<file path="src/rtl/ps2_pkg.sv">
// ps2_pkg: shared definitions for the PS/2 keyboard controller.
//   kbd_state_e    controller state enumeration
//   PS2_*          PS/2 command and response byte values
//   is_consumed()  true for response bytes the controller absorbs and never
//                  forwards to the scancode decoder
package ps2_pkg;

  typedef enum logic [3:0] {
    INIT_SEND,
    INIT_ACK,
    INIT_BAT,
    IDLE,
    CMD_SEND,
    CMD_ACK,
    DATA_SEND,
    DATA_ACK,
    FAULT
  } kbd_state_e;

  localparam logic [7:0] PS2_CMD_RESET    = 8'hFF;
  localparam logic [7:0] PS2_CMD_SET_LED  = 8'hED;
  localparam logic [7:0] PS2_RSP_ACK      = 8'hFA;
  localparam logic [7:0] PS2_RSP_RESEND   = 8'hFE;
  localparam logic [7:0] PS2_RSP_BAT_OK   = 8'hAA;
  localparam logic [7:0] PS2_RSP_ECHO     = 8'hEE;
  localparam logic [7:0] PS2_RSP_BAT_FAIL = 8'hFC;

  function automatic logic is_consumed(input logic [7:0] b);
    return (b == PS2_RSP_ACK)    || (b == PS2_RSP_RESEND) ||
           (b == PS2_RSP_BAT_OK) || (b == PS2_RSP_ECHO)   ||
           (b == PS2_RSP_BAT_FAIL);
  endfunction

endpackage

</file>
<file path="src/rtl/ps2_kbd_ctrl.sv">
// ps2_kbd_ctrl: PS/2 keyboard host controller. Resets the keyboard, waits for
// its self-test result, forwards scancodes and retries commands that are
// NAKed or unanswered, latching a fault once the retry budget is spent.
// Optional build macro PS2_LED_SYNC_EN adds the Set-LED (0xED) command path.
//
// Parameters
//   TIMEOUT    clk cycles to wait for a keyboard response before resending
//   MAX_RETRY  resends allowed per command byte before FAULT
// Ports
//   clk, reset             rising-edge clock, synchronous active-high reset
//   rx_data, rx_valid      received byte and its one-cycle strobe
//   tx_data, tx_req        command byte to the transceiver and its request
//   tx_ready               transceiver idle; a byte moves when tx_req&tx_ready
//   alpha_led, turbo_led   requested Caps / Scroll LED states
//   scancode, trigger      forwarded byte and its one-cycle strobe
//   kbd_ok, kbd_fault      keyboard initialised / retry limit exhausted
module ps2_kbd_ctrl
  import ps2_pkg::*;
#(
  parameter int TIMEOUT   = 2500000,
  parameter int MAX_RETRY = 3
) (
  input  logic       clk,
  input  logic       reset,
  input  logic [7:0] rx_data,
  input  logic       rx_valid,
  output logic [7:0] tx_data,
  output logic       tx_req,
  input  logic       tx_ready,
  input  logic       alpha_led,
  input  logic       turbo_led,
  output logic [7:0] scancode,
  output logic       trigger,
  output logic       kbd_ok,
  output logic       kbd_fault
);

  localparam int TMR_W = (TIMEOUT > 1) ? $clog2(TIMEOUT + 1) : 1;
  localparam int RTY_W = $clog2(MAX_RETRY + 2);
  // Counting from TIMEOUT-1 down to zero gives TIMEOUT cycles in a wait state.
  localparam logic [TMR_W-1:0] TMR_LOAD = TMR_W'(TIMEOUT - 1);

  kbd_state_e       state_q, state_d;
  logic [7:0]       tx_data_q, tx_data_d;
  logic             tx_req_q, tx_req_d;
  logic [7:0]       scancode_q, scancode_d;
  logic             trigger_q, trigger_d;
  logic             kbd_ok_q, kbd_ok_d;
  logic             kbd_fault_q, kbd_fault_d;
  logic [RTY_W-1:0] retry_q, retry_d;
  logic [TMR_W-1:0] timer_q, timer_d;

  logic       tx_done, rsp_ack, rsp_resend, rsp_bat_ok, rsp_bat_fail, expired;
  logic       retry_req;
  kbd_state_e retry_to;

`ifdef PS2_LED_SYNC_EN
  logic       led_dirty_q, led_dirty_d;
  logic [1:0] led_sent_q, led_sent_d;
  logic [1:0] led_req;
  assign led_req = {alpha_led, turbo_led};
`else
  logic unused_led_inputs;
  assign unused_led_inputs = alpha_led | turbo_led;
`endif

  assign tx_done      = tx_req_q && tx_ready;
  assign rsp_ack      = rx_valid && (rx_data == PS2_RSP_ACK);
  assign rsp_resend   = rx_valid && (rx_data == PS2_RSP_RESEND);
  assign rsp_bat_ok   = rx_valid && (rx_data == PS2_RSP_BAT_OK);
  assign rsp_bat_fail = rx_valid && (rx_data == PS2_RSP_BAT_FAIL);
  assign expired      = (timer_q == '0);

  always_ff @(posedge clk) begin
    if (reset) begin
      state_q     <= INIT_SEND;
      tx_data_q   <= 8'h00;
      tx_req_q    <= 1'b0;
      scancode_q  <= 8'h00;
      trigger_q   <= 1'b0;
      kbd_ok_q    <= 1'b0;
      kbd_fault_q <= 1'b0;
      retry_q     <= '0;
      timer_q     <= TMR_LOAD;
`ifdef PS2_LED_SYNC_EN
      led_dirty_q <= 1'b1;
      led_sent_q  <= 2'b00;
`endif
    end else begin
      state_q     <= state_d;
      tx_data_q   <= tx_data_d;
      tx_req_q    <= tx_req_d;
      scancode_q  <= scancode_d;
      trigger_q   <= trigger_d;
      kbd_ok_q    <= kbd_ok_d;
      kbd_fault_q <= kbd_fault_d;
      retry_q     <= retry_d;
      timer_q     <= timer_d;
`ifdef PS2_LED_SYNC_EN
      led_dirty_q <= led_dirty_d;
      led_sent_q  <= led_sent_d;
`endif
    end
  end

  always_comb begin
    state_d     = state_q;
    tx_data_d   = tx_data_q;
    tx_req_d    = tx_req_q;
    scancode_d  = scancode_q;
    trigger_d   = 1'b0;
    kbd_ok_d    = kbd_ok_q;
    kbd_fault_d = kbd_fault_q;
    retry_d     = retry_q;
    timer_d     = timer_q;
    retry_req   = 1'b0;
    retry_to    = INIT_SEND;
`ifdef PS2_LED_SYNC_EN
    led_dirty_d = led_dirty_q;
    led_sent_d  = led_sent_q;
`endif

    // Scancode forwarding is independent of the command sequencer.
    if (rx_valid && !is_consumed(rx_data) && (state_q != FAULT)) begin
      trigger_d  = 1'b1;
      scancode_d = rx_data;
    end

    case (state_q)
      INIT_SEND: begin
        if (tx_done) begin
          tx_req_d = 1'b0;
          state_d  = INIT_ACK;
          timer_d  = TMR_LOAD;
        end else begin
          tx_req_d = 1'b1;
          // Only load while idle so the byte cannot change under a pending request.
          if (!tx_req_q) tx_data_d = PS2_CMD_RESET;
        end
      end
      INIT_ACK: begin
        if (rsp_ack) begin
          retry_d = '0;
          state_d = INIT_BAT;
          timer_d = TMR_LOAD;
        end else if (rsp_resend || expired) begin
          retry_req = 1'b1;
          retry_to  = INIT_SEND;
        end else begin
          timer_d = timer_q - 1'b1;
        end
      end
      INIT_BAT: begin
        if (rsp_bat_ok) begin
          retry_d  = '0;
          kbd_ok_d = 1'b1;
          state_d  = IDLE;
        end else if (rsp_bat_fail || expired) begin
          // A failed self-test re-sends reset and is charged to the same
          // budget, so a permanently broken keyboard ends in FAULT.
          retry_req = 1'b1;
          retry_to  = INIT_SEND;
        end else begin
          timer_d = timer_q - 1'b1;
        end
      end
      IDLE: begin
`ifdef PS2_LED_SYNC_EN
        if (led_dirty_q) begin
          state_d   = CMD_SEND;
          tx_data_d = PS2_CMD_SET_LED;
        end
`endif
      end
`ifdef PS2_LED_SYNC_EN
      CMD_SEND, DATA_SEND: begin
        // tx_data was loaded on entry and is kept for any resend.
        if (tx_done) begin
          tx_req_d = 1'b0;
          state_d  = (state_q == CMD_SEND) ? CMD_ACK : DATA_ACK;
          timer_d  = TMR_LOAD;
        end else begin
          tx_req_d = 1'b1;
        end
      end
      CMD_ACK: begin
        if (rsp_ack) begin
          retry_d   = '0;
          state_d   = DATA_SEND;
          tx_data_d = {5'b0, alpha_led, 1'b0, turbo_led};
        end else if (rsp_resend || expired) begin
          retry_req = 1'b1;
          retry_to  = CMD_SEND;
        end else begin
          timer_d = timer_q - 1'b1;
        end
      end
      DATA_ACK: begin
        if (rsp_ack) begin
          retry_d = '0;
          state_d = IDLE;
        end else if (rsp_resend || expired) begin
          retry_req = 1'b1;
          retry_to  = DATA_SEND;
        end else begin
          timer_d = timer_q - 1'b1;
        end
      end
`endif
      FAULT: begin
        tx_req_d = 1'b0;
      end
      default: state_d = INIT_SEND;
    endcase

    if (retry_req) begin
      if (int'(retry_q) >= MAX_RETRY) begin
        state_d     = FAULT;
        kbd_fault_d = 1'b1;
        kbd_ok_d    = 1'b0;
      end else begin
        retry_d = retry_q + 1'b1;
        state_d = retry_to;
      end
    end

`ifdef PS2_LED_SYNC_EN
    // Dirty tracks "requested LEDs differ from what the keyboard last got";
    // a change during a running sequence leaves it set so another follows.
    if ((state_q == DATA_SEND) && tx_done) begin
      led_sent_d  = {tx_data_q[2], tx_data_q[0]};
      led_dirty_d = (led_req != {tx_data_q[2], tx_data_q[0]});
    end else if ((led_req != led_sent_q) || ((state_q == IDLE) && rsp_bat_ok)) begin
      led_dirty_d = 1'b1;
    end
`endif
  end

  assign tx_data   = tx_data_q;
  assign tx_req    = tx_req_q;
  assign scancode  = scancode_q;
  assign trigger   = trigger_q;
  assign kbd_ok    = kbd_ok_q;
  assign kbd_fault = kbd_fault_q;

endmodule

</file>
<file path="config.mk">
export PLATFORM = asap7
export DESIGN_NAME = ps2_kbd_ctrl
export DESIGN_NICKNAME = d
export VERILOG_FILES = /design/src/rtl/ps2_pkg.sv /design/src/rtl/ps2_kbd_ctrl.sv
export SDC_FILE = /design/constraint.sdc
export NUM_CORES = 1
export LEC_CHECK = 0
export BUFFER_PORTS_ARGS = -buffer_cell BUFx4_ASAP7_75t_R
export CAP_MARGIN = 5
export CORE_ASPECT_RATIO = 1.75
export CORE_MARGIN = 2.5
export CORE_UTILIZATION = 58
export CORNER = TC
export CTS_BUF_LIST = BUFx8_ASAP7_75t_R BUFx16f_ASAP7_75t_R
export DETAILED_ROUTE_END_ITERATION = 16
export PLACE_DENSITY = 0.8
export SLEW_MARGIN = 20
export SYNTH_ARGS = -nofsm -noshare
export SYNTH_HDL_FRONTEND = slang
export SYNTH_SLANG_ARGS = --single-unit
</file>
<file path="constraint.sdc">
# times in ps, capacitances in fF
create_clock -name clk -period 414 [get_ports clk]
set_input_delay 20.7 -clock clk [delete_from_list [all_inputs] [get_ports clk]]
set_output_delay 20.7 -clock clk [all_outputs]
set_load 5 [all_outputs]
</file>
# Word level (Yosys, flattened, before mapping)
# Index checks and enable logic that the tools add are counted.
# W data, S select, Z words.
[word_totals]
ff_bits = 42
in_bits = 14
output_inout_bits = 20
wordCells = 84
[op_classes]
n_addsub = 2
n_lt_le_gt_ge = 1
eq_ne = 18
n_mux = 29
n_bitwise = 2
n_reduce_logical = 23
[ops]
columns = ["operator", "n"]
rows = [
  ["$mux W22", 5],
  ["$pmux W22 S3", 1],
  ["$eq A8 B8 Y1 const B", 5],
  ["$logic_not A22 Y1", 1],
  ["$sub A22 B1 Y22 const B", 1],
  ["$mux W4", 5],
  ["$pmux W4 S4", 1],
  ["$mux W3", 4],
  ["$ne A3 B3 Y1 const B", 4],
  ["$mux W1", 10],
  ["$eq A4 B2 Y1 const B", 2],
  ["$logic_and A1 B1 Y1", 7],
  ["$logic_or A1 B1 Y1", 6],
  ["$ne A2 B2 Y1 const B", 3],
  ["$pmux W3 S2", 1],
  ["$reduce_and A5 Y1", 1],
  ["$eq A4 B1 Y1 const B", 1],
  ["$eq A4 B4 Y1 const B", 1],
  ["$logic_not A4 Y1", 1],
  ["$ne A4 B4 Y1 const B", 1],
  ["$pmux W1 S2", 2],
  ["$reduce_and A4 Y1", 1],
  ["$add A3 B1 Y3 const B", 1],
  ["$ge A3 B2 Y1 const B", 1],
  ["8 further kinds", 9],
]

# Longest topological paths before layout
# Gate-level depths: netlist of the first run.
[depth]
depth_word = 9
ltp_mapped = 9
ltp_nobuf = 7

# Worst setup path before layout of the first run
# Ideal clock, no wire load.
[synth_timing]
path_kind = "reg2reg"
start = "register state_q[0]"
end = "register timer_q[5]"
arrival_time_ps = 311.7
t_required_ps = 399.5
slack_ps = 87.8
path_stages_with_launch = 10
path_buffers = 2
synth_period_minus_slack_ps = 326.2
path_cell_list = "DFFHQNx1 NAND2x2 OR2x2 BUFx6f OA33x2 AND4x2 BUFx6f AND4x1 XNOR2x1 AND2x4"
[synth_between]
elab_chain_len = 3
word_cells_on_any_way = 10
cone_classes = "eq/ne: 6; mux: 1; reduce/logical: 3"
[synth_rtl]
columns = ["element", "line", "text"]
rows = [
  ["start: declaration", "ps2_kbd_ctrl.sv:43", "kbd_state_e state_q, state_d;"],
  ["start signal: assignment", "ps2_kbd_ctrl.sv:90", "state_q <= state_d;"],
  ["$eq A4 B1 Y1, or another cell as far along", "ps2_kbd_ctrl.sv:129", "case (state_q)"],
  ["$ne A3 B3 Y1 (no line), or another cell as far along", "--", ""],
  ["$reduce_and A5 Y1 (no line)", "--", ""],
  ["end signal: assignment", "ps2_kbd_ctrl.sv:98", "timer_q <= timer_d;"],
  ["end: declaration", "ps2_kbd_ctrl.sv:51", "logic [TMR_W-1:0] timer_q, timer_d;"],
]
# Parallel ways exist; a longest one is shown, timed or not.
# A chain may end at the register's enable or synchronous reset.

# Final worst setup path of the first run
[layout_timing]
start = "register state_q[3]"
end = "register timer_q[21]"
# The elaborated chain is that of the path after synthesis.

==> results of run 1 <==
## cells by family (layout without fill, tap and decap cells)
kind of cell	Yosys count	count (layout)	share of synthesized area
fa+ha+maj	1	1	0.00397
compound gates	46	46	0.157
xor+xnor	15	15	0.0763
buf+inv	47	77	0.0830
simple gates	109	109	0.318
flops	41	41	0.362
## final cells by class
type	count	area [sq um]
fill	316	16.0
timing repair buffer	39	3.86
clock inverter	3	0.131
multi-input combinational	171	18.3
clock buffer	5	0.875
tap	72	2.10
inverter	30	1.31
sequential	41	12.0
## registers in the layout, indices dropped and copies added (netlist names)
name and count:
trigger 1, timer_q 22, scancode 8, kbd_fault 1, kbd_ok 1, tx_data 1, retry_q 3, tx_req 1
state_q 3
## metal layers
metal / share of wire / global-route usage / routed length (um) / up-vias
M5: 0.023 / 0.0111 / 14 / 0
M4: 0.053 / 0.0130 / 32 / 14
M3: 0.56 / 0.107 / 338 / 84
M6: 0 / 0 / 0 / 0
M2: 0.36 / 0.0871 / 218 / 1218
M7: 0 / 0 / 0 / -
M1: - / - / - / 934
## critical path: stages (launching register included)
cell	delay, ps
DFFHQNx1	73
NAND2x2	18
OR5x1	43
OA33x2	37
AND4x2	21
AND2x2	24
AOI21x1	71
BUFx3	46
OAI21x1	12
## power groups by stage
stage	Combinational [mW]	Clock [mW]	Sequential, mW
5_1_grt	0.187	0.0847	0.139
2_1_floorplan	0.155	0	0.142
4_1_cts	0.179	0.0814	0.138
6_report	0.178	0.0803	0.138
3_5_place_dp	0.178	0	0.142
3_3_place_gp	0.177	0	0.142
## layout by cell type, fill, tap and decap left out, drive strengths merged
cell	netlist	layout
INV	30	33
NAND2	31	31
OA21	8	8
OR4	4	4
OR2	6	6
AO21	5	5
AND4	19	19
OR3	8	8
OR5	1	1
XOR2	7	7
OA211	8	8
NOR2	4	4
OA33	1	1
OAI21	4	4
DFFHQN	41	41
AO32	4	4
AND3	15	15
AND5	7	7
AND2	14	14
AOI21	14	14
MAJ	1	1
OA22	2	2
XNOR2	8	8
BUF	17	44
## per-stage QoR
| stage | std cells | setup WS, ps | total power [mW] | util | area [sq um] |
|---|---|---|---|---|---|
| final | 361 | 55.7 | 0.396 | 0.707 | 38.6 |
| after global placement | 353 | 54.4 | 0.319 | 0.688 | 37.6 |
| after CTS | 361 | 54.5 | 0.399 | 0.707 | 38.6 |
| after global routing | 361 | 39.2 | 0.410 | 0.707 | 38.6 |
| after detailed placement | 353 | 52.2 | 0.320 | 0.688 | 37.6 |
| after floorplan | 259 | 87.8 | 0.296 | - | 33.0 |
## synthesized netlist by cell type
cell type and number:
AND2x4 2, OA33x2 1, AOI21x1 14, AO21x1 5, OR3x1 8, OR4x1 4, OA21x2 8, AND2x2 12
BUFx3 3, AND4x1 16, OAI21x1 4, OA211x2 8, DFFHQNx1 41, NAND2x1 30, BUFx2 12, NOR2x1 4
MAJx2 1, OR5x1 1, XOR2x2 2, XNOR2x2 5, INVx1 30, AND5x2 1, OA22x2 2, OR2x2 6
NAND2x2 1, AND3x1 15, AND4x2 3, AO32x1 4, XNOR2x1 3, AND5x1 6, BUFx6f 2, XOR2x1 5
## worst max path at each step
| stage | startpoint | endpoint | depth (start not counted) |
|---|---|---|---|
| 2_1_floorplan | state_q[0] | timer_q[5] | 9 |
| 3_3_place_gp | state_q[3] | timer_q[17] | 8 |
| 3_5_place_dp | state_q[3] | timer_q[17] | 8 |
| 4_1_cts | state_q[3] | timer_q[18] | 8 |
| 5_1_grt | state_q[3] | timer_q[21] | 8 |
| 6_report | state_q[3] | timer_q[21] | 8 |
==> impl_metrics.toml, run 1 <==
[synthesis]
syn_area_sq_um = 33.0
synth_top_area_cell = "DFFHQNx1"
ys_ff_latch = 41
ys_seq_area_frac = 0.362
synth_cells = 259
yosysWarnings = 1
synth_area_leaders = "DFFHQNx1 36%, NAND2x1 7.9%, AND4x1 4.9%, AOI21x1 4.9%, AND3x1 4.0%"
synth.distinct_cells = 32
avgSynthCellArea_sq_um = 0.128
synth_nets = 273
synth_top_area_frac = 0.362

[setup_path]
cp-start-kind = "flop"
rr_startpoint = "state_q[3]"
worstSetupPathType = "flop to flop"
cp_data_arrival_time_ps = 400
crit_required_ps = 456
reg2reg_to = "timer_q[21]"
rr_worst_depth = 8
ff2ff_setup_slack_ps = 56
cp-end-kind = "flop"
worstPathMaxFanout = 18

[power_and_ir_drop]
p_int_mw = 0.247
switching_share = 0.377
power_density_nw_per_um2 = 10300
clkPwrFrac = 0.203
seqPwrFrac = 0.349
leakage_nw = 35.1
p_switching_mw = 0.150
power_frac_comb = 0.449
ir_worst_vdd_v = 0.00789

[sta]
tns_ps = 0
skew_ps = 2.82
finalHoldViolations = 0
clock.fmax_mhz = 2790
worst_slew_pin_slew_ps = 157
rsz0062_at_grt = "no"
setup_violations = 0
period_minus_slack_ps = 358
post-route-period-util = 0.865
hold_ws_ps = 2.94
drv_slew = 0
relSlewSlack = 0.511

[global_route]
grt_start_max_net_pins = 19
overflow = 0
grt_pass1_vias = 2242
grt_pass1_wl_um = 1010
grt_usage = 0.0459

[route]
via_per_inst = 6.23
vias = 2250
first_iter_violations = 50
totalWireLength_um = 604
ant_nets = 0
dr.pass1.iters = 3
wl_per_cell_um = 1.67
drc_errors = 0

[clocking]
cts_tree = "built"
cts_resized = 0
cts-root-buf = "BUFx8"
clkLatencyLatePin_ps = 48
postCtsSetupBuffers = 0
numCtsBuffers = 5
clk_pin_slew_ps = 15
cts_sinks = 41
htreeDepth = 2
hold_buffers = 0
clockBufferDepth = 2

[die]
start_util = 0.605
die-area_sq_um = 160
dieHeight_um = 15.0
io_pins = 34
die_x_um = 10.7
fp-row-count = 36
core_sq_um = 54.6

[worst_hold_path]
hold-path-endpoint = "retry_q[0]"
min-delay-start = "reset"
hold_depth = 2
holdCritPathClass = "primary input to flop"

[job]
cap_violations = 0

[placed_design]
gp_congestion = 0.476
dp_hpwl_um = 482
io_buffers = 31

[status]
status = "completed"

[layout]
drive_above_1_share = 0.332
diodes = 0
syn2layout_area_growth_pct = 16.8
nNetsFinal = 302
No activity file was read; power rests on OpenSTA's default activity.
==> run 2, diff against run 1 <==
--- a/config.mk
+++ b/config.mk
@@ -14,6 +14,7 @@
 export CTS_BUF_LIST = BUFx8_ASAP7_75t_R BUFx16f_ASAP7_75t_R
 export DETAILED_ROUTE_END_ITERATION = 16
 export PLACE_DENSITY = 0.8
+export REMOVE_ABC_BUFFERS = 1
 export SLEW_MARGIN = 20
 export SYNTH_ARGS = -nofsm -noshare
 export SYNTH_HDL_FRONTEND = slang
==> impl_metrics.toml, run 2 (same netlist as run 1, synthesis figures left out) <==
[placed_design]
dp_hpwl_um = 471
io_buffers = 31
numPlacedInstances = 352
gp_congestion = 0.480

[sta]
clock.fmax_mhz = 2800
rsz0062_at_grt = "no"
tns_ps = 0
drv_slew = 0
worst_slew_pin_slew_ps = 153
post-route-period-util = 0.864
finalHoldViolations = 0
relSlewSlack = 0.521
period_minus_slack_ps = 358
skew_ps = 2.10
setup_violations = 0

[route]
dr.pass1.iters = 4
drc_errors = 0
first_iter_violations = 43
totalWireLength_um = 597
via_per_inst = 6.19
wl_per_cell_um = 1.65
ant_nets = 0
vias = 2236

[status]
status = "completed"

[layout]
nNetsFinal = 302
drive_above_1_share = 0.339
layoutNonFillerInstCount = 361
fillers = 285
fin_util = 0.709
syn2layout_area_growth_pct = 17.2
largest_reg_flops = 22
final_common_cell = "DFFHQNx1"
ff_latch_area_sq_um = 12.0
multiInputGateArea_sq_um = 18.3
final_cell_mix = "41 x DFFHQNx1, 31 x INVx1, 31 x BUFx4, 30 x NAND2x1, 16 x AND4x1"
largest-register = "timer_q"
diodes = 0

[clocking]
cts_sinks = 41
postCtsSetupBuffers = 0
cts_tree = "built"
clockBufferDepth = 2
cts_resized = 0
cts-root-buf = "BUFx8"
htreeDepth = 2
clkLatencyLatePin_ps = 48
numCtsBuffers = 5
hold_buffers = 1
clk_pin_slew_ps = 16

[setup_path]
worstSetupStartpoint = "state_q[3]"
critPathBufInv = 1
crit_required_ps = 450
rr_startpoint = "state_q[3]"
path_cells = "NAND2x2 -> OR2x2 -> OA33x2 -> AND4x2 -> AND2x2 -> AOI21x1 -> BUFx3 -> NAND2x1"
reg2reg_to = "timer_q[17]"
crit_slowest_cell = "DFFHQNx1"
ff2ff_setup_slack_ps = 56
cp-end-kind = "flop"
cp_data_arrival_time_ps = 394
cp-start-kind = "flop"
cpPeakStageDelay_ps = 72
critPathTopFamily = "simple AND/OR/NAND/NOR gates"
worstSetupPathType = "flop to flop"
rr_worst_depth = 8
worstPathMaxFanout = 18

[global_route]
overflow = 0
grt_pass1_wl_um = 970
grt_start_max_net_pins = 19
grt_usage = 0.0462
grt_pass1_vias = 2175

[worst_hold_path]
holdCritPathClass = "primary input to flop"
hold-path-endpoint = "scancode[6]"
min-delay-start = "rx_data[6]"
hold_depth = 2

[power_and_ir_drop]
leakage_nw = 35.3
ir_worst_vdd_v = 0.00882
power_density_nw_per_um2 = 10500

[die]
io_pins = 34
start_util = 0.605
dieHeight_um = 15.0
die-area_sq_um = 160
fp-row-count = 36
die_x_um = 10.7
core_sq_um = 54.6

[job]
cap_violations = 0
-- run 2: cell count changes in the layout (fill, tap and decap cells not counted), sizes merged --
| cell | delta |
|---|---|
| BUF | +1 |
| INV | -1 |
-- run 2: worst max path at each step --
stage	to	slack, ps	cells after the start
2_1_floorplan	timer_q[15]	41	7
3_3_place_gp	timer_q[17]	52	8
3_5_place_dp	timer_q[17]	52	8
4_1_cts	timer_q[17]	55	8
5_1_grt	timer_q[21]	39	8
6_report	timer_q[17]	56	8
-- run 2: through the flow --
| step | worst slack, ps | total power, mW | cell area [sq um] | hold WS (ps) |
|---|---|---|---|---|
| floorplan | 40.7 | 0.272 | 31.6 | 15.4 |
| global placement | 51.6 | 0.319 | 37.5 | 52.9 |
| detailed placement | 51.8 | 0.319 | 37.5 | 52.4 |
| CTS | 55.0 | 0.408 | 38.7 | 13.6 |
| global route | 38.5 | 0.419 | 38.7 | 13.1 |
| finish | 56.4 | 0.405 | 38.7 | 14.4 |
-- run 2: worst register-to-register path: stages, from the launching register on --
cell and delay, ps:
DFFHQNx1 72, NAND2x2 30, OR2x2 35, OA33x2 30, AND4x2 36, AND2x2 28, AOI21x1 54, BUFx3 47
NAND2x1 15
-- run 2: layout make-up --
type,instances,area share
clock buffer,6,0.0271
clock inverter,2,0.00301
inverter,30,0.0339
multi-input combinational,171,0.474
sequential,41,0.309
tap,72,0.0542
timing repair buffer,39,0.0994
-- run 2: where the power goes --
group	internal [mW]	leakage (nW)	switching, mW
clock network	0.0506	1.53	0.0391
registers	0.131	9.00	0.00696
logic	0.0732	24.7	0.104
-- run 2: per-layer routing --
metal  GRT usage  vias up  wire, um
M4        0.0150       16        33
M1             -      932         -
M2        0.0873     1207       224
M3         0.103       81       319
M7             0        -         0
M5        0.0162        0        19
M6             0        0         0
==> run 3, diff against run 2 <==
--- a/config.mk
+++ b/config.mk
@@ -13,7 +13,7 @@
 export CORNER = TC
 export CTS_BUF_LIST = BUFx8_ASAP7_75t_R BUFx16f_ASAP7_75t_R
 export DETAILED_ROUTE_END_ITERATION = 16
-export PLACE_DENSITY = 0.8
+export PLACE_DENSITY_LB_ADDON = 0.25
 export REMOVE_ABC_BUFFERS = 1
 export SLEW_MARGIN = 20
 export SYNTH_ARGS = -nofsm -noshare
==> impl_metrics.toml, run 3 (same netlist as run 1, synthesis figures left out) <==
[route]
m4_length_um = 31
wl_m3_um = 322
m2_length_um = 216
dr.pass1.iters = 2
drc_errors = 0
wl_per_cell_um = 1.65
totalWireLength_um = 590
ant_nets = 0
via_per_inst = 6.14
vias = 2193
first_iter_violations = 57

[power_and_ir_drop]
p_int_mw = 0.254
seqPwrFrac = 0.343
ir_worst_vdd_v = 0.00797
power_frac_comb = 0.441
clkPwrFrac = 0.216
switching_share = 0.369
p_switching_mw = 0.148
leakage_nw = 34.7
power_density_nw_per_um2 = 10500

[global_route]
grt_pass1_vias = 2174
gr-usage-m3 = 0.101
overflow = 0
use_m4 = 0.0135
grt.busiest_layer = "M3"
grt_start_max_net_pins = 19
grt_pass1_wl_um = 982
grt_usage = 0.0458
globalRoutem2Util = 0.0879

[layout]
syn2layout_area_growth_pct = 16.2
fillers = 286
diodes = 0
final_common_cell = "DFFHQNx1"
design_area_sq_um = 38.4
final_cell_mix = "41 x DFFHQNx1, 31 x INVx1, 31 x BUFx4, 30 x NAND2x1, 16 x AND4x1"
largest-register = "timer_q"
largest_reg_flops = 22
drive_above_1_share = 0.330
nNetsFinal = 299

[sta]
setup_violations = 0
clock.fmax_mhz = 2800
rsz0062_at_grt = "no"
skew_ps = 2.31
finalHoldViolations = 0
relSlewSlack = 0.499
drv_slew = 0
period_minus_slack_ps = 357
tns_ps = 0
post-route-period-util = 0.862
worst_slew_pin_slew_ps = 160

[setup_path]
path_cells = "NAND2x2 -> OR2x2 -> OA33x2 -> AND4x2 -> AND2x2 -> AOI21x1 -> BUFx3 -> NAND2x1"
cpPeakStageDelay_ps = 72
worstSetupPathType = "flop to flop"
worstPathMaxFanout = 18
cp-end-kind = "flop"
critPathTopFamily = "simple AND/OR/NAND/NOR gates"
cp_data_arrival_time_ps = 393
critPathBufInv = 1
crit_required_ps = 450
cp-start-kind = "flop"
crit_slowest_cell = "DFFHQNx1"

[die]
core_sq_um = 54.6
die_x_um = 10.7
start_util = 0.605
dieHeight_um = 15.0
die-area_sq_um = 160
fp-row-count = 36
io_pins = 34

[clocking]
clockBufferDepth = 2
clkLatencyLatePin_ps = 48
cts_sinks = 41
htreeDepth = 2
hold_buffers = 0
numCtsBuffers = 5
clk_pin_slew_ps = 15
cts_resized = 0
cts_tree = "built"
cts-root-buf = "BUFx8"
postCtsSetupBuffers = 0

[status]
status = "completed"

[placed_design]
io_buffers = 31
placed_area_sq_um = 37.3
dp_hpwl_um = 474
gp_congestion = 0.470

[worst_hold_path]
holdCritPathClass = "primary input to flop"

[job]
cap_violations = 0
-- run 3: cell count changes in the layout (fill, tap and decap cells not counted) --
| cell | before | now |
|---|---|---|
| INVx3 | 1 | 0 |
| BUFx3 | 7 | 5 |
| BUFx2 | 1 | 0 |
-- run 3: layout make-up --
| cell class | count | area (sq um) | area share |
|---|---|---|---|
| multi-input combinational | 171 | 18.3 | 0.478 |
| sequential | 41 | 12.0 | 0.311 |
| timing repair buffer | 36 | 3.60 | 0.0938 |
| tap | 72 | 2.10 | 0.0547 |
| inverter | 30 | 1.31 | 0.0342 |
| clock buffer | 6 | 1.05 | 0.0273 |
| clock inverter | 1 | 0.0437 | 0.00114 |
-- run 3: routing by layer --
layer	up-vias	share of wire
M1	927	-
M2	1181	0.37
M3	69	0.55
M4	16	0.053
M5	0	0.034
M6	0	0
M7	-	0
-- run 3: worst paths after layout --
check,start,endpoint,slack (ps),cells after the start
worst min register to register,kbd_fault,kbd_fault,54,1
worst max register to register,state_q[3],timer_q[2],57,8
worst max-delay path,state_q[3],timer_q[2],57,8
worst min-delay path,reset,kbd_fault,1,2
-- run 3: power by group through the flow --
stage	sequential [mW]	combinational [mW]	clock (mW)
global placement	0.142	0.177	0
detailed placement	0.142	0.178	0
finish	0.138	0.177	0.0868
floorplan	0.145	0.127	0
global route	0.139	0.186	0.0911
CTS	0.138	0.179	0.0873
-- run 3: stage by stage --
stage / util / setup slack, ps / power [mW] / hold slack (ps) / std cells
finish: 0.704 / 57.3 / 0.402 / 1.38 / 357
global route: 0.704 / 45.8 / 0.416 / 1.63 / 357
CTS: 0.704 / 56.3 / 0.404 / 0.178 / 357
detailed placement: 0.683 / 52.6 / 0.320 / 52.4 / 350
global placement: 0.683 / 52.7 / 0.319 / 52.3 / 350
floorplan: - / 40.7 / 0.272 / 15.4 / 242
